===== src/rtl/mult_share_arbiter.sv =====
// mult_share_arbiter
// Shares one 2-stage fixed-point saturating multiplier among N requesters.
// A round-robin arbiter grants one valid requester per cycle. The accepted
// operand pair flows through two stages, and the product returns tagged
// with the requester index.
//
// Ports:
//   clk        rising-edge clock
//   reset_n    asynchronous active-low reset; drops all in-flight ops
//   req_valid  per-lane request valid
//   req_ready  per-lane accept; at most one bit set
//   req_a/b    packed operands, lane i at [i*width +: width]
//   rsp_valid  result available
//   rsp_ready  consumer takes the result
//   rsp_id     requester index of the result
//   rsp_p      rounded (half-up) and saturated product
//   busy       any pipeline stage holds a valid entry
module mult_share_arbiter #(
    parameter int unsigned N        = 4,
    parameter int unsigned width    = 12,
    parameter int unsigned int_bits = 3,
    localparam int unsigned ID_W    = $clog2(N)
) (
    input  logic                 clk,
    input  logic                 reset_n,
    input  logic [N-1:0]         req_valid,
    output logic [N-1:0]         req_ready,
    input  logic [N*width-1:0]   req_a,
    input  logic [N*width-1:0]   req_b,
    output logic                 rsp_valid,
    input  logic                 rsp_ready,
    output logic [ID_W-1:0]      rsp_id,
    output logic [width-1:0]     rsp_p,
    output logic                 busy
);

    localparam int unsigned Frac = width - int_bits - 1;
    // One extra bit so the rounding add can never overflow.
    localparam int unsigned PW   = 2 * width + 1;

    localparam logic signed [PW-1:0] RndK = PW'(1) << (Frac - 1);
    localparam logic signed [PW-1:0] PMax = (PW'(1) << (width - 1)) - PW'(1);
    localparam logic signed [PW-1:0] PMin = ~PMax;

    // State
    logic [ID_W-1:0]  ptr_q, ptr_d;
    logic             s1_valid_q, s1_valid_d;
    logic [ID_W-1:0]  s1_id_q, s1_id_d;
    logic [width-1:0] s1_a_q, s1_a_d;
    logic [width-1:0] s1_b_q, s1_b_d;
    logic             s2_valid_q, s2_valid_d;
    logic [ID_W-1:0]  s2_id_q, s2_id_d;
    logic [width-1:0] s2_p_q, s2_p_d;

    // Arbitration
    logic             adv;
    logic             grant_any;
    logic [ID_W-1:0]  grant_id;
    logic [N-1:0]     grant;
    logic [ID_W-1:0]  cand;
    int unsigned      cand_sum;
    logic             accept;
    logic [width-1:0] a_sel, b_sel;

    // Arithmetic
    logic signed [2*width-1:0] a_ext, b_ext, prod;
    logic signed [PW-1:0]      rnd, shifted;
    logic [width-1:0]          prod_sat;

    // The whole pipeline moves only when the output slot is free or drains.
    assign adv = !s2_valid_q || rsp_ready;

    // Round-robin search starting at ptr_q, wrapping N-1 -> 0.
    always_comb begin
        grant_any = 1'b0;
        grant_id  = '0;
        cand      = '0;
        cand_sum  = 0;
        for (int unsigned off = 0; off < N; off++) begin
            cand_sum = 32'(ptr_q) + off;
            if (cand_sum >= N) begin
                cand_sum = cand_sum - N;
            end
            cand = ID_W'(cand_sum);
            if (!grant_any && req_valid[cand]) begin
                grant_any = 1'b1;
                grant_id  = cand;
            end
        end
        grant = grant_any ? (N'(1) << grant_id) : '0;
    end

    assign accept    = adv && grant_any;
    assign req_ready = adv ? grant : '0;

    // Operand mux driven by the one-hot grant.
    always_comb begin
        a_sel = '0;
        b_sel = '0;
        for (int unsigned i = 0; i < N; i++) begin
            if (grant[i]) begin
                a_sel = req_a[i*width +: width];
                b_sel = req_b[i*width +: width];
            end
        end
    end

    // Stage-2 arithmetic: full-precision product, round half-up, saturate.
    always_comb begin
        a_ext   = {{width{s1_a_q[width-1]}}, s1_a_q};
        b_ext   = {{width{s1_b_q[width-1]}}, s1_b_q};
        prod    = a_ext * b_ext;
        rnd     = {prod[2*width-1], prod} + RndK;
        shifted = rnd >>> Frac;
        if (shifted > PMax) begin
            prod_sat = PMax[width-1:0];
        end else if (shifted < PMin) begin
            prod_sat = PMin[width-1:0];
        end else begin
            prod_sat = shifted[width-1:0];
        end
    end

    // Next-state
    always_comb begin
        ptr_d      = ptr_q;
        s1_valid_d = s1_valid_q;
        s1_id_d    = s1_id_q;
        s1_a_d     = s1_a_q;
        s1_b_d     = s1_b_q;
        s2_valid_d = s2_valid_q;
        s2_id_d    = s2_id_q;
        s2_p_d     = s2_p_q;

        if (adv) begin
            s1_valid_d = accept;
            if (accept) begin
                s1_id_d = grant_id;
                s1_a_d  = a_sel;
                s1_b_d  = b_sel;
                ptr_d   = (grant_id == ID_W'(N - 1)) ? '0 : grant_id + ID_W'(1);
            end
            s2_valid_d = s1_valid_q;
            if (s1_valid_q) begin
                s2_id_d = s1_id_q;
                s2_p_d  = prod_sat;
            end
        end
    end

    always_ff @(posedge clk or negedge reset_n) begin
        if (!reset_n) begin
            ptr_q      <= '0;
            s1_valid_q <= 1'b0;
            s1_id_q    <= '0;
            s1_a_q     <= '0;
            s1_b_q     <= '0;
            s2_valid_q <= 1'b0;
            s2_id_q    <= '0;
            s2_p_q     <= '0;
        end else begin
            ptr_q      <= ptr_d;
            s1_valid_q <= s1_valid_d;
            s1_id_q    <= s1_id_d;
            s1_a_q     <= s1_a_d;
            s1_b_q     <= s1_b_d;
            s2_valid_q <= s2_valid_d;
            s2_id_q    <= s2_id_d;
            s2_p_q     <= s2_p_d;
        end
    end

    assign rsp_valid = s2_valid_q;
    assign rsp_id    = s2_id_q;
    assign rsp_p     = s2_p_q;
    assign busy      = s1_valid_q | s2_valid_q;

endmodule


===== config.mk =====
export PLATFORM = ihp-sg13g2
export DESIGN_NAME = mult_share_arbiter
export DESIGN_NICKNAME = d
export VERILOG_FILES = /design/src/rtl/mult_share_arbiter.sv
export SDC_FILE = /design/constraint.sdc
export NUM_CORES = 1
export LEC_CHECK = 0
export ABC_CLOCK_PERIOD_IN_PS = 10500
export BUFFER_PORTS_ARGS = -buffer_cell sg13g2_buf_2
export CORE_UTILIZATION = 48
export CTS_CLUSTER_DIAMETER = 40
export DETAILED_ROUTE_END_ITERATION = 10
export GPL_ROUTABILITY_DRIVEN = 0
export MAX_ROUTING_LAYER = Metal4
export PLACE_DENSITY = 0.74
export REMOVE_ABC_BUFFERS = 1
export SYNTH_ARGS = -nofsm -noshare
export SYNTH_HDL_FRONTEND = slang
export SYNTH_SLANG_ARGS = --single-unit
export TNS_END_PERCENT = 50

===== constraint.sdc =====
create_clock -name clk -period 10.5 [get_ports clk]
set_input_delay 0.525 -clock clk [delete_from_list [all_inputs] [get_ports clk]]
set_output_delay 0.525 -clock clk [all_outputs]
set_load 0.01 [all_outputs]

===== ihp-sg13g2_excerpts/config.mk =====
# Excerpt of ihp-sg13g2/config.mk
# A value set with ?= is a default, which the design's own settings replace.
export DONT_USE_CELLS += \
sg13g2_lgcp_1 \
sg13g2_sighold \
sg13g2_slgcp_1 \
sg13g2_dfrbp_2
export IO_PLACER_V ?= Metal2
export IO_PLACER_H ?= Metal3
export CORE_MARGIN ?= 17.5
export PLACE_DENSITY ?= 0.65
export MIN_ROUTING_LAYER    ?= Metal2
export MAX_ROUTING_LAYER    ?= Metal5

===== ihp-sg13g2_excerpts/tech.lef =====
# Excerpt of ihp-sg13g2/lef/sg13g2_tech.lef
LAYER Metal1
  TYPE ROUTING ;
  DIRECTION HORIZONTAL ;
  PITCH 0.42 ;
  WIDTH 0.16 ;
END Metal1
LAYER Metal2
  TYPE ROUTING ;
  DIRECTION VERTICAL ;
  PITCH 0.48 ;
  WIDTH 0.20 ;
END Metal2
LAYER Metal3
  TYPE ROUTING ;
  DIRECTION HORIZONTAL ;
  PITCH 0.42 ;
  WIDTH 0.20 ;
END Metal3
LAYER Metal4
  TYPE ROUTING ;
  DIRECTION VERTICAL ;
  PITCH 0.48 ;
  WIDTH 0.20 ;
END Metal4
LAYER Metal5
  TYPE ROUTING ;
  DIRECTION HORIZONTAL ;
  PITCH 0.42 ;
  WIDTH 0.20 ;
END Metal5
# Excerpt of ihp-sg13g2/lef/sg13g2_stdcell.lef
SITE CoreSite
  CLASS CORE ;
  SIZE 0.48 BY 3.78 ;
END CoreSite

===== ihp-sg13g2_excerpts/setRC.tcl =====
# Excerpt of ihp-sg13g2/setRC.tcl
# Resistance in kohm and capacitance in pF, per um of wire. Final timing uses extracted values instead.
set_layer_rc -layer Metal2 -resistance 2.53519E-03 -capacitance 1.69121E-04
set_layer_rc -layer Metal3 -resistance 1.54329E-03 -capacitance 1.82832E-04
set_layer_rc -layer Metal4 -resistance 6.31424E-04 -capacitance 1.66454E-04
set_layer_rc -layer Metal5 -resistance 6.84051E-04 -capacitance 8.57431E-05
set_wire_rc -signal -resistance 2.07259E-03 -capacitance 1.73072E-04
set_wire_rc -clock -resistance 2.48603E-03 -capacitance 1.44812E-04

===== ihp-sg13g2_excerpts/cells.lib =====
/* An excerpt, not the whole library; the values are those that the flow read. It holds, for a
   selection of cell families, the type with the most total area after synthesis of run 1. Some
   cells of the worst setup path after layout of run 1 are included. Some of that path's arcs have
   their delay table, with only the index points near the path's slews and loads. Where several
   tables fit an arc's edges, the slowest sets its delay; tables that set no delay on this path are
   left out. Further tables are examples, with their first few index points only. Everything else is
   left out. */
/* ihp-sg13g2/lib/sg13g2_stdcell_typ_1p20V_25C.lib */
library (sg13g2_stdcell_typ_1p20V_25C) {
  delay_model : table_lookup;
  capacitive_load_unit (1,pf);
  leakage_power_unit : "1pW";
  time_unit : "1ns";
  voltage_unit : "1V";
  nom_temperature : 25;
  nom_voltage : 1.2;
  operating_conditions (sg13g2_stdcell_typ_1p20V_25C) {
    process : 1;
    temperature : 25;
    voltage : 1.2;
  }
  power_lut_template (POWER_7x7ds1) {
    variable_1 : input_transition_time;
    variable_2 : total_output_net_capacitance;
  }
  lu_table_template (TIMING_DELAY_7x7ds1) {
    variable_1 : input_net_transition;
    variable_2 : total_output_net_capacitance;
  }
  cell (sg13g2_a21oi_2) {
    area : 14.5152;
    pin (Y) {
      direction : "output";
      function : "!((A1*A2)+B1)";
      timing () {
        related_pin : "A1";
        timing_sense : negative_unate;
        timing_type : combinational;
        cell_rise (TIMING_DELAY_7x7ds1) {
          index_1 ("0.0186, 0.0966, 0.174, 0.3294, 0.6408");
          index_2 ("0.001, 0.0468");
          values ( \
            "0.0426892, 0.17852", \
            "0.0672979, 0.210893", \
            "0.0802396, 0.238021", \
            "0.0951889, 0.285704", \
            "0.110399, 0.361723" \
          );
        }
      }
    }
    pin (A1) {
      direction : "input";
      capacitance : 0.00581304;
    }
    pin (A2) {
      direction : "input";
      capacitance : 0.00608028;
    }
    pin (B1) {
      direction : "input";
      capacitance : 0.00564011;
    }
  }
  cell (sg13g2_buf_1) {
    area : 7.2576;
    pin (X) {
      direction : "output";
      function : "A";
      timing () {
        related_pin : "A";
        timing_sense : positive_unate;
        timing_type : combinational;
        cell_rise (TIMING_DELAY_7x7ds1) {
          index_1 ("0.0966, 0.174");
          index_2 ("0.0234, 0.039");
          values ( \
            "0.149228, 0.192875", \
            "0.170779, 0.214343" \
          );
        }
      }
    }
    pin (A) {
      direction : "input";
      capacitance : 0.00226339;
    }
  }
  cell (sg13g2_dfrbpq_1) {
    area : 48.9888;
    cell_leakage_power : 510.516;
    pin (Q) {
      direction : "output";
      function : "IQ";
      timing () {
        related_pin : "CLK";
        timing_sense : non_unate;
        timing_type : rising_edge;
        cell_rise (TIMING_DELAY_7x7ds1) {
          index_1 ("0.0186, 0.0966");
          index_2 ("0.039, 0.0648");
          values ( \
            "0.264872, 0.336742", \
            "0.303134, 0.374646" \
          );
        }
      }
    }
    pin (CLK) {
      direction : "input";
      capacitance : 0.00276968;
    }
    pin (D) {
      direction : "input";
      capacitance : 0.00141962;
    }
    pin (RESET_B) {
      direction : "input";
      capacitance : 0.00508666;
    }
    ff (IQ,IQN) {
      clear : "RESET_B'";
      clocked_on : "CLK";
      next_state : "D";
    }
  }
  cell (sg13g2_nand2_1) {
    area : 7.2576;
    cell_leakage_power : 81.2456;
    pin (Y) {
      direction : "output";
      function : "!(A*B)";
    }
    pin (A) {
      direction : "input";
      capacitance : 0.00288593;
    }
    pin (B) {
      direction : "input";
      capacitance : 0.00297812;
    }
  }
  cell (sg13g2_nand4_1) {
    area : 10.8864;
    pin (Y) {
      direction : "output";
      function : "!(A*B*C*D)";
      timing () {
        related_pin : "B";
        timing_sense : negative_unate;
        timing_type : combinational;
        cell_fall (TIMING_DELAY_7x7ds1) {
          index_1 ("0.0966, 0.174");
          index_2 ("0.001, 0.0234");
          values ( \
            "0.0971045, 0.281225", \
            "0.115536, 0.311595" \
          );
        }
      }
    }
    pin (A) {
      direction : "input";
      capacitance : 0.00287103;
    }
    pin (B) {
      direction : "input";
      capacitance : 0.00301034;
    }
    pin (C) {
      direction : "input";
      capacitance : 0.00302907;
    }
    pin (D) {
      direction : "input";
      capacitance : 0.00299934;
    }
  }
  cell (sg13g2_o21ai_1) {
    area : 9.072;
    cell_leakage_power : 126.64;
    pin (Y) {
      direction : "output";
      function : "!((A1+A2)*B1)";
      timing () {
        related_pin : "A1";
        timing_sense : negative_unate;
        timing_type : combinational;
        cell_fall (TIMING_DELAY_7x7ds1) {
          index_1 ("0.0966, 0.174");
          index_2 ("0.001, 0.0234");
          values ( \
            "0.0732122, 0.176555", \
            "0.089886, 0.206298" \
          );
        }
      }
    }
    pin (A1) {
      direction : "input";
      capacitance : 0.00337155;
    }
    pin (A2) {
      direction : "input";
      capacitance : 0.0033406;
    }
    pin (B1) {
      direction : "input";
      capacitance : 0.00320963;
    }
  }
  cell (sg13g2_xnor2_1) {
    area : 14.5152;
    cell_leakage_power : 194.767;
    pin (Y) {
      direction : "output";
      function : "!(A^B)";
      internal_power () {
        related_pin : "B";
        rise_power (POWER_7x7ds1) {
          index_1 ("0.0186, 0.0966, 0.174");
          index_2 ("0.001, 0.0234");
          values ( \
            "0.00795466, 0.0079216", \
            "0.00761747, 0.00777512", \
            "0.00762305, 0.00778906" \
          );
        }
      }
    }
    pin (A) {
      direction : "input";
      capacitance : 0.00562179;
    }
    pin (B) {
      direction : "input";
      capacitance : 0.00508831;
    }
  }
  cell (sg13g2_xor2_1) {
    area : 14.5152;
    pin (X) {
      direction : "output";
      function : "(A^B)";
      timing () {
        related_pin : "B";
        timing_sense : positive_unate;
        timing_type : combinational;
        when : "!A";
        cell_rise (TIMING_DELAY_7x7ds1) {
          index_1 ("0.0966, 0.174, 0.3294, 0.6408");
          index_2 ("0.001, 0.0234");
          values ( \
            "0.106176, 0.236836", \
            "0.127468, 0.258204", \
            "0.158904, 0.289961", \
            "0.203132, 0.33678" \
          );
        }
      }
    }
    pin (A) {
      direction : "input";
      capacitance : 0.00574527;
    }
    pin (B) {
      direction : "input";
      capacitance : 0.00513561;
    }
  }
}

# Use of the excerpt's cells after synthesis of run 1
[synth_cells_by_type]
columns = ["cell", "n", "area_um2"]
rows = [
  ["xnor2_1", 195, 2830.5],
  ["dfrbpq_1", 44, 2155.5],
  ["nand2_1", 241, 1749.1],
  ["o21ai_1", 169, 1533.2],
  ["xor2_1", 74, 1074.1],
  ["buf_1", 73, 529.8],
  ["nand4_1", 33, 359.3],
  ["a21oi_2", 8, 116.1],
  ["types not in the excerpt (30)", 729, 7950.7],
  ["all cells", 1566, 18298.2],
]

# Cell delays on the worst setup path of the routed design of run 1
# Loads are pin plus wire capacitance. Wire resistance can move a delay away from a plain table lookup.
[layout_launch]
path_type = "register to register"
launch_clk_at_ns = 0.1750
[layout_arcs]
columns = ["cell", "pins", "edge_in_out", "wire_delay_in_ns", "input_slew_ns", "load_cap_pF", "arc_delay_ns"]
rows = [
  ["dfrbpq_1", "CLK -> Q", "rise -> rise", 0.0000, 0.0282, 0.0400, 0.2719],
  ["buf_1", "A -> X", "rise -> rise", 0.0003, 0.1672, 0.0351, 0.2012],
  ["buf_1", "A -> X", "rise -> rise", 0.0005, 0.1489, 0.0269, 0.1735],
  ["nand2_1", "B -> Y", "rise -> fall", 0.0001, 0.1162, 0.0107, 0.1108],
  ["o21ai_1", "A1 -> Y", "fall -> rise", 0.0001, 0.0952, 0.0187, 0.2214],
  ["xnor2_1", "B -> Y", "rise -> rise", 0.0003, 0.2134, 0.0056, 0.1435],
  ["xnor2_1", "B -> Y", "rise -> rise", 0.0000, 0.1037, 0.0230, 0.2166],
  ["xor2_1", "B -> X", "rise -> rise", 0.0001, 0.2162, 0.0071, 0.1714],
  ["a21oi_2", "B1 -> Y", "rise -> fall", 0.0000, 0.0944, 0.0149, 0.0631],
  ["o21ai_1", "A2 -> Y", "fall -> rise", 0.0002, 0.0732, 0.0133, 0.1681],
  ["nand4_1", "B -> Y", "rise -> fall", 0.0001, 0.1637, 0.0087, 0.1800],
  ["nand3_1", "A -> Y", "fall -> rise", 0.0001, 0.1396, 0.0162, 0.1204],
  ["(+2 left out)", "n/a", "n/a", "n/a", "n/a", "n/a", "n/a"],
  ["o21ai_1", "A2 -> Y", "rise -> fall", 0.0000, 0.1594, 0.0211, 0.1792],
  ["nand2b_1", "A_N -> Y", "fall -> fall", 0.0008, 0.1573, 0.0078, 0.1399],
  ["a221oi_1", "B1 -> Y", "fall -> rise", 0.0001, 0.0696, 0.0167, 0.2549],
  ["nand2_2", "B -> Y", "rise -> fall", 0.0002, 0.2655, 0.0080, 0.1037],
  ["a21oi_2", "A2 -> Y", "fall -> rise", 0.0001, 0.0627, 0.0258, 0.1410],
  ["o21ai_1", "A1 -> Y", "rise -> fall", 0.0002, 0.1316, 0.0064, 0.1073],
  ["a21oi_2", "A1 -> Y", "fall -> rise", 0.0000, 0.0664, 0.0106, 0.0873],
  ["nand2b_1", "A_N -> Y", "rise -> rise", 0.0001, 0.0770, 0.0037, 0.0851],
  ["nand4_1", "D -> Y", "rise -> fall", 0.0000, 0.0572, 0.0296, 0.3235],
  ["a21oi_2", "A1 -> Y", "fall -> rise", 0.0006, 0.3550, 0.0196, 0.1759],
  ["buf_1", "A -> X", "rise -> rise", 0.0002, 0.1312, 0.0303, 0.1779],
  ["a22oi_1", "B1 -> Y", "rise -> fall", 0.0004, 0.1296, 0.0032, 0.0829],
]
[layout_path_end]
arrival_time_ns = 4.4169
required_time_ns = 10.5436
slack_ns = 6.1267

==> summary.md, run 1 <==
| Metric | Value |
|---|---|
| Slowest CP cell | `nand4_1` |
| Critical Path Source Type | `flop` |
| Syn_area_per_cell | `11.7 um2` |
| Final critical-path required period | `approximately 4.4 ns` |
| Pin count of the biggest net entering global routing | `9` |
| Metal3 Use GR | `0.161` |
| Clk Latency, worst-skew pair | `between 0.15 and 0.2 ns` |
| Ant diodes | `0` |
| Post-Syn Area | `~0.018 mm2` |
| RSZ-0062 raised after global routing | `false` |
| Pre-antenna DRT Iters | `5` |
| Initial Util | `0.487` |
| Clock Path Buffers | `2` |
| Worst-path fanout max | `8` |
| Simple-gate portion of the synthesized area | `0.291` |
| Setup WS pre-CTS | `6.14 ns` |
| Tightest Hold Check Type | `reg -> reg` |
| Compound-Gate Fraction of Synth Area | `0.214` |
| Top post-synthesis cells by area | `xnor2_1 15%, dfrbpq_1 12%, nand2_1 9.6%` |
| WP data arrival | `4.42 ns` |
| Tapcells | `0` |
| Metal2 usage | `0.218` |
| Starting DRT DRC Count | `509` |
| CP most frequent cell | `o21ai_1` |
| Final setup viols | `0` |
| Root Driver | `buf_8` |
| Area growth syn-to-layout | `0.892%` |
| Mux contribution to synthesized area | `0.0417` |
| IO buf count | `122` |
| GR peak layer | `Metal2` |
| # rows | `51` |
| Final slew viol count | `0` |
| Setup TNS | `0 ns` |
| Status | `complete, no violations` |
| WL/cell | `22.8 um` |
| GRT Resource Usage Total | `0.129` |
| DR vias | `~10,000` |
| Clk_skew | `roughly 0.012 ns` |
| I/O Pins | `about 120` |
| Sequential area share after synthesis | `0.118` |
| Total global routing overflow | `0` |
| Post CTS Setup Buffer Count | `0` |
| Netlist cell types | `38` |
| Metal4 Use GR | `0` |
| Vias in the first global route | `10,100` |
| Fin crit share | `0.417` |
| Yosys top cell by area | `xnor2_1` |
| Resized cells post-CTS | `0` |
| CTS sink cnt | `44` |
| Max Fclk | `229 MHz` |
| Post-synthesis register bit count | `44` |
| Total Die Area | `0.0530 mm2` |
| Die width | `approximately 230 um` |
| Worst slew pin tran | `~0.35 ns` |
| Post-Route WL | `37,800 um` |
| Fraction of layout cells with a size suffix above 1 | `0.0932` |
| Initial antenna violation count | `0` |
| Fin. Hold Viols | `0` |
| DRC | `0` |
| Die Height | `230 um` |
| DR vias/cell | `6.29` |
| Yosys warns | `1` |
| Fill count | `2,414` |
| TritonCTS Buffers | `9` |
| Hold_buf cts | `0` |
| H-Tree Depth | `3` |
| CP max stage delay | `0.32 ns` |
| Post-synthesis xor/xnor area fraction | `0.213` |
| Core region area | `approximately 0.038 mm2` |
| First-pass GRT wire length | `slightly above 60,000 um` |
| ANT nets after route | `0` |
| Worst EP required | `10.54 ns` |
| Final worst slack | `6.13 ns` |
| CTS clk-pin slew, worst paths | `~0.030 ns` |
| Nature of the critical path endpoint | `flop` |
| Maxcap violations | `0` |
| Post-DP HPWL | `32,000 um` |
| Max-fanout violation count | `0` |
| Largest family of logic cells by synthesized area | `simple AND/OR/NAND/NOR gates` |
| Critical path class | `reg -> reg` |
| Synth top area share | `0.155` |
| Mapped Cells | `1,566` |
| Nets | `1,754` |
| CTS tree | `built` |
| Top_reg_cell synth | `dfrbpq_1` |
| Max transition margin | `0.858` |
registers in the layout, summed over array words and instances, names as in the netlist:
register and flops:
s1_b_q 12, rsp_valid 1, s1_valid_q 1, ptr_q 2, s1_a_q 12, rsp_id 2, s1_id_q 2, rsp_p 12
worst max-delay path: cells and delay by family (launching register included):
| family | cells | cell delay [ns] |
|---|---|---|
| flip-flops | 1 | 0.27 |
| AO/OA/AOI/OAI | 12 | 1.82 |
| AND/OR/NAND/NOR | 7 | 1.06 |
| XOR/XNOR | 3 | 0.53 |
| buffers and inverters | 3 | 0.55 |
logic make-up (layout without fill, tap and decap cells):
logic type,count (synthesis),count (layout)
AOI/OAI and AO/OA,387,387
xor gates and xnor gates,269,269
buffers and inverters,207,294
DFF,44,44
muxes,30,30
and+or+nand+nor,629,629
Yosys cell counts (all sizes together), types with 24 or more instances:
cell	instances
buf	152
nand4	33
nor2b	24
a22oi	49
a21oi	106
nand3	27
xor2	74
inv	55
dfrbpq	44
nand2	246
a21o	37
nor3	33
a221oi	26
or2	36
nor2	107
and2	43
o21ai	169
xnor2	195
nand2b	38
layer usage:
metal   part of all wire  wire, um  vias up
Metal1                 -         -     5463
Metal2              0.49     18600     4699
Metal3              0.48     18000      234
Metal4             0.031      1160        0
Metal5                 0         0        -
per-stage QoR:
| step | util | instances | hold WS, ns | cell area (um2) |
|---|---|---|---|---|
| after floorplan | - | 1414 | 0.278 | 16400 |
| after global placement | 0.485 | 1640 | 0.286 | 18200 |
| after detailed placement | 0.485 | 1640 | 0.281 | 18200 |
| after CTS | 0.491 | 1653 | 0.290 | 18500 |
| after global routing | 0.491 | 1653 | 0.310 | 18500 |
| final | 0.491 | 1653 | 0.287 | 18500 |
layout by cell type, fill, tap and decap left out, drive strengths merged:
cell type    n
o21ai      169
dfrbpq      44
nand4       33
a22oi       49
nor2b       24
nand2b      38
xor2        74
a221oi      26
a21oi      106
and2        43
and3        14
or3          9
nand2      246
nor2       107
or4          2
or2         36
mux4        11
mux2        19
nand3       27
inv         59
nor4        10
and4         3
buf        235
nand3b       4
xnor2      195
a21o        37
nor3        33
area by class of cell:
class,instances,area (um2),area share
Multi-Input combinational cell,1315,13900,0.753
Clock buffer,9,212,0.0115
Sequential cell,44,2160,0.117
Inverter,55,305,0.0165
Clock inverter,4,21.8,0.00118
Timing Repair Buffer,226,1860,0.101
worst paths after layout:
path | start | endpoint | slack [ns] | cells after the start
max | s1_a_q[2] | rsp_p[3] | 6.13 | 25
min | rsp_p[11] | rsp_p[11] | 0.29 | 2
max reg2reg | s1_a_q[2] | rsp_p[3] | 6.13 | 25
min reg2reg | rsp_p[11] | rsp_p[11] | 0.29 | 2
max in group asynchronous | reset_n | s1_a_q[0] | 9.14 | 4
min in group asynchronous | reset_n | rsp_p[10] | 0.56 | 1
Power of run 1 is left out: the tool's default activity adds up to more than one toggle a clock period on the data nets, which glitch-free logic cannot reach.
==> run 2: changes to the inputs <==
--- a/config.mk
+++ b/config.mk
@@ -5,7 +5,8 @@
 export SDC_FILE = /design/constraint.sdc
 export NUM_CORES = 1
 export LEC_CHECK = 0
-export ABC_CLOCK_PERIOD_IN_PS = 10500
+export ABC_AREA = 1
+export ABC_CLOCK_PERIOD_IN_PS = 4200
 export BUFFER_PORTS_ARGS = -buffer_cell sg13g2_buf_2
 export CORE_UTILIZATION = 48
 export CTS_CLUSTER_DIAMETER = 40
==> constraint.sdc (replaced) <==
create_clock -name clk -period 4.2 [get_ports clk]
set_input_delay 0.21 -clock clk [delete_from_list [all_inputs] [get_ports clk]]
set_output_delay 0.21 -clock clk [all_outputs]
set_load 0.01 [all_outputs]
==> run 2 against run 1 <==
Worst setup slack worse by 5.7 ns. Cell count up 1.5%. Maximum frequency up 16%. Clock skew down 0.0051 ns. Non-clock buffer count down 42. Synthesized cell count down 1.1%. Largest cell class unchanged.
==> summary.md, run 2 <==
| Metric | Value |
|---|---|
| Hold_buf cts | `0` |
| Nets | `around 1,800` |
| CP most frequent cell | `nand2_2` |
| Fraction of layout cells with a size suffix above 1 | `0.146` |
| Starting DRT DRC Count | `394` |
| Syn_area_per_cell | `between 10 and 15 um2` |
| Status | `complete, no violations` |
| Clk_skew | `between 0.006 and 0.007 ns` |
| Max Fclk | `roughly 270 MHz` |
| Yosys warns | `1` |
| Post-Route WL | `between 30,000 and 40,000 um` |
| Nature of the critical path endpoint | `flop` |
| CTS clk-pin slew, worst paths | `around 0.03 ns` |
| CTS sink cnt | `44` |
| Pin count of the biggest net entering global routing | `9` |
| Total Die Area | `0.0494 mm2` |
| Maxcap violations | `0` |
| Clock Path Buffers | `2` |
| GRT Resource Usage Total | `0.121` |
| Mapped Cells | `1,549` |
| CP top delay family | `XOR/XNOR gates` |
| Hold path depth | `3` |
| Resized cells post-CTS | `0` |
| Metal4 WL post-DR | `1150 um` |
| Post CTS Setup Buffer Count | `0` |
| Top-count cell post-synth | `nand2_1` |
| Critical path class | `reg -> reg` |
| Setup TNS | `0 ns` |
| Ant diodes | `0` |
| Post-DP HPWL | `28,400 um` |
| DRC | `0` |
| Fin. Hold Viols | `0` |
| Total global routing overflow | `0` |
| Top post-synthesis cells by area | `xnor2_1 15%, nand2_1 13%, dfrbpq_1 13%` |
| Area growth syn-to-layout | `3.65%` |
| CP max stage delay | `0.26 ns` |
| Tapcells | `0` |
| Reg2Reg Depth | `33` |
| Flop2flop setup slack | `0.44 ns` |
| IO buf count | `122` |
| I/O Pins | `123` |
| Final worst slack | `approximately 0.44 ns` |
| Setup WS pre-CTS | `0.497 ns` |
| Tightest Hold Check Type | `in -> reg` |
| Post-synthesis register bit count | `44` |
| Die width | `between 200 and 250 um` |
| Pre-antenna DRT Iters | `4` |
| TritonCTS Buffers | `9` |
| Synth top area share | `0.151` |
| Vias in the first global route | `9,457` |
| Die Height | `222 um` |
| Worst-path fanout max | `8` |
| CTS tree | `built` |
| Worst EP required | `4.24 ns` |
| Max-fanout violation count | `0` |
| Initial antenna violation count | `0` |
| Synth top cells by count | `311 x nand2_1, 184 x inv_1, 175 x xnor2_1` |
| RSZ-0062 raised after global routing | `false` |
| Initial Util | `0.487` |
| Final setup viols | `0` |
| Root Driver | `buf_8` |
| WL/cell | `19.4 um` |
| Top_reg_cell synth | `dfrbpq_1` |
| DR vias/cell | `5.62` |
| Max transition margin | `0.857` |
| Most common cell after layout, fill and taps aside | `nand2_1` |
| # rows | `49` |
| Worst slew pin tran | `0.357 ns` |
| Core region area | `0.0346 mm2` |
| Clk Latency, worst-skew pair | `0.18 ns` |
| Fin crit share | `0.895` |
| Commonest cells after routing, fill and taps aside | `311 x nand2_1, 188 x inv_1, 175 x xnor2_1, 125 x buf_2, 114 x nor2_1` |
| WP data arrival | `about 3.8 ns` |
| Yosys top cell by area | `xnor2_1` |
| WP buf/inv | `4` |
| Critical Path Source Type | `flop` |
| Sequential area share after synthesis | `0.128` |
| DR vias | `9,428` |
| H-Tree Depth | `3` |
| ANT nets after route | `0` |
| Final critical-path required period | `approximately 3.8 ns` |
| Top routing layer used | `Metal4` |
| Critical path depth | `33` |
| Post-Syn Area | `0.0168 mm2` |
| Metal3 WL | `15,500 um` |
| First-pass GRT wire length | `52,800 um` |
| Netlist cell types | `32` |
| Final slew viol count | `0` |
| Slowest CP cell | `buf_1` |
| Metal2 WL | `about 16,000 um` |
## run 2: cells by family (layout without fill, tap and decap cells)
kind of cell / Yosys count / in the layout / share of synthesized area
simple gates: 746 / 746 / 0.367
flops: 44 / 44 / 0.128
mux: 2 / 2 / 0.00216
buf+inv: 263 / 392 / 0.135
xor+xnor: 247 / 247 / 0.213
compound gates: 247 / 247 / 0.155
## run 2: area by class of cell
class	instances	area [um2]
Multi-Input combinational cell	1242	12400
Fill cell	2158	17100
Inverter	195	1090
Sequential cell	44	2160
Clock buffer	9	212
Timing Repair Buffer	184	1560
Clock inverter	4	21.8
## run 2: per-layer routing
layer   global-route usage  vias up
Metal1                   -     5146
Metal2               0.198     4099
Metal3               0.154      183
Metal4             0.00169        0
Metal5                   -        -
## run 2: path summary, 6_finish.rpt
path | startpoint | to
setup / recovery | s1_a_q[5] | rsp_p[0]
hold / removal | req_b[3] | s1_b_q[3]
setup reg to reg | s1_a_q[5] | rsp_p[0]
hold reg to reg | rsp_p[11] | rsp_p[11]
max in group asynchronous | reset_n | s1_a_q[6]
min in group asynchronous | reset_n | s1_b_q[9]
## run 2: metrics by stage
stage	instance area [um2]	hold slack [ns]	std cells	utilization
after floorplan	15700	0.281	1481	-
after global placement	17200	0.293	1665	0.498
after detailed placement	17200	0.295	1665	0.498
after CTS	17500	0.190	1678	0.505
after global routing	17500	0.196	1678	0.505
final	17500	0.208	1678	0.505
## run 2: worst min-delay path, stage by stage
cell	delay, ns
buf_2	0.06
nand2_1	0.03
a22oi_1	0.05
Power of run 2 is left out for the same reason.
==> run 3: changes to the inputs <==
--- a/config.mk
+++ b/config.mk
@@ -9,11 +9,11 @@
 export ABC_CLOCK_PERIOD_IN_PS = 4200
 export BUFFER_PORTS_ARGS = -buffer_cell sg13g2_buf_2
 export CORE_UTILIZATION = 48
-export CTS_CLUSTER_DIAMETER = 40
+export CTS_CLUSTER_DIAMETER = 100
 export DETAILED_ROUTE_END_ITERATION = 10
 export GPL_ROUTABILITY_DRIVEN = 0
 export MAX_ROUTING_LAYER = Metal4
-export PLACE_DENSITY = 0.74
+export PLACE_DENSITY = 0.73
 export REMOVE_ABC_BUFFERS = 1
 export SYNTH_ARGS = -nofsm -noshare
 export SYNTH_HDL_FRONTEND = slang
==> run 3 against run 2 <==
Flip-flop and latch count stayed put. Via count down 1.1%. Worst setup slack improved by 0.042 ns. Die area did not move. First-iteration DRC count increased by 6.9%. Register-to-register slack better by 0.04 ns. Critical endpoint unchanged. Largest cell class unchanged.
==> summary.md, run 3 (synthesized netlist as in run 2, its figures left out) <==
| Metric | Value |
|---|---|
| CTS sink cnt | `44` |
| Status | `complete, no violations` |
| Initial antenna violation count | `0` |
| Post-DP HPWL | `28,400 um` |
| Reg2Reg Depth | `34` |
| CTS tree | `built` |
| Root Driver | `buf_8` |
| Tightest Hold Check Type | `in -> reg` |
| Total global routing overflow | `0` |
| Worst r2r src | `s1_a_q[6]` |
| IO buf count | `122` |
| CP most frequent cell | `nand2_2` |
| Hold_buf cts | `0` |
| Critical path class | `reg -> reg` |
| Pin count of the biggest net entering global routing | `9` |
| First-pass GRT wire length | `52,900 um` |
| Total Die Area | `0.0494 mm2` |
| Hold path depth | `3` |
| Final slew viol count | `0` |
| TritonCTS Buffers | `9` |
| Initial Util | `0.487` |
| DR vias/cell | `5.57` |
| Nature of the critical path endpoint | `flop` |
| Max-fanout violation count | `0` |
| Fraction of layout cells with a size suffix above 1 | `0.147` |
| DRC | `0` |
| Post-Route WL | `around 33,000 um` |
| Worst R2R End | `rsp_p[0]` |
| Fin crit share | `0.885` |
| Resized cells post-CTS | `0` |
| Fill count | `between 2,000 and 2,500` |
| I/O Pins | `123` |
| Final critical-path required period | `3.72 ns` |
| Max Fclk | `about 270 MHz` |
| Vias in the first global route | `9,341` |
| Max transition margin | `0.857` |
| GRT Resource Usage Total | `0.123` |
| Core region area | `0.0346 mm2` |
| Final setup viols | `0` |
| Pre-antenna DRT Iters | `5` |
| WP data arrival | `3.77 ns` |
| Die width | `222 um` |
| Commonest cells after routing, fill and taps aside | `311 x nand2_1, 188 x inv_1, 175 x xnor2_1, 126 x buf_2, 114 x nor2_1` |
| CTS clk-pin slew, worst paths | `0.03 ns` |
| Hold Crit Start | `req_a[5]` |
| Slowest CP cell | `buf_1` |
| Maxcap violations | `0` |
| Most common cell after layout, fill and taps aside | `nand2_1` |
| Post CTS Setup Buffer Count | `0` |
| Flop2flop setup slack | `around 0.48 ns` |
| Area growth syn-to-layout | `3.53%` |
| H-Tree Depth | `3` |
| Ant diodes | `0` |
| Worst slew pin tran | `0.359 ns` |
| Setup TNS | `0 ns` |
| Worst-path fanout max | `8` |
| Clk Latency, worst-skew pair | `0.18 ns` |
| WP buf/inv | `3` |
| CP top delay family | `simple AND/OR/NAND/NOR gates` |
| Critical Path Source Type | `flop` |
| Tapcells | `0` |
| Clock Path Buffers | `2` |
| Nets | `1,776` |
| Hold Path End | `s1_a_q[5]` |
| WL/cell | `19.6 um` |
| Starting DRT DRC Count | `approximately 420` |
| RSZ-0062 raised after global routing | `false` |
| CP max stage delay | `approximately 0.22 ns` |
| Die Height | `222 um` |
| # rows | `49` |
| Fin. Hold Viols | `0` |
| DR vias | `between 9,000 and 10,000` |
| Clk_skew | `0.00488 ns` |
| Worst EP required | `4.26 ns` |
| ANT nets after route | `0` |
==> run 3: changes by cell type in the layout (fill, tap and decap cells not counted), sizes merged <==
cell | before | now
buf | 193 | 190
==> run 3: worst max path at each step <==
| stage | start | end | slack, ns | cells past startpoint |
|---|---|---|---|---|
| floorplan | s1_b_q[4] | rsp_p[0] | 1.12 | 23 |
| CTS | s1_a_q[6] | rsp_p[0] | 0.46 | 32 |
| finish | s1_a_q[6] | rsp_p[0] | 0.48 | 34 |
| detailed placement | s1_a_q[6] | rsp_p[0] | 0.47 | 32 |
| global route | s1_a_q[4] | rsp_p[0] | 0.04 | 39 |
| global placement | s1_a_q[6] | rsp_p[0] | 0.58 | 34 |
==> run 3: tightest hold or removal path: cells and delay by family <==
| kind | cells | cell delay, ns |
|---|---|---|
| buf+inv | 1 | 0.06 |
| compound gates | 1 | 0.05 |
| simple gates | 1 | 0.04 |
==> run 3: area by class of cell <==
type / count / area (um2) / share of cell area
flip-flops and latches: 44 / 2160 / 0.124
repair buffers: 181 / 1540 / 0.0885
clock buffers: 9 / 212 / 0.0122
inverters: 195 / 1090 / 0.0625
multi-input cells: 1242 / 12400 / 0.712
clock inverters: 4 / 21.8 / 0.00125
==> run 3: per-stage QoR <==
stage	setup WS, ns	cell area [um2]	instances	hold slack (ns)	util
2_1_floorplan	1.12	15700	1481	0.281	-
3_3_place_gp	0.577	17200	1662	0.293	0.497
3_5_place_dp	0.468	17200	1662	0.302	0.497
4_1_cts	0.459	17400	1675	0.185	0.504
5_1_grt	0.0372	17400	1675	0.183	0.504
6_report	0.484	17400	1675	0.203	0.504
==> run 3: metal layers <==
metal / GRT usage / vias up / part of all wire / wire (um)
Metal3: 0.157 / 180 / 0.48 / 15900
Metal2: 0.201 / 4000 / 0.48 / 15700
Metal4: 0.000978 / 0 / 0.040 / 1320
Metal1: - / 5144 / - / -
Metal5: - / - / 0 / 0
Power of run 3 is left out for the same reason.
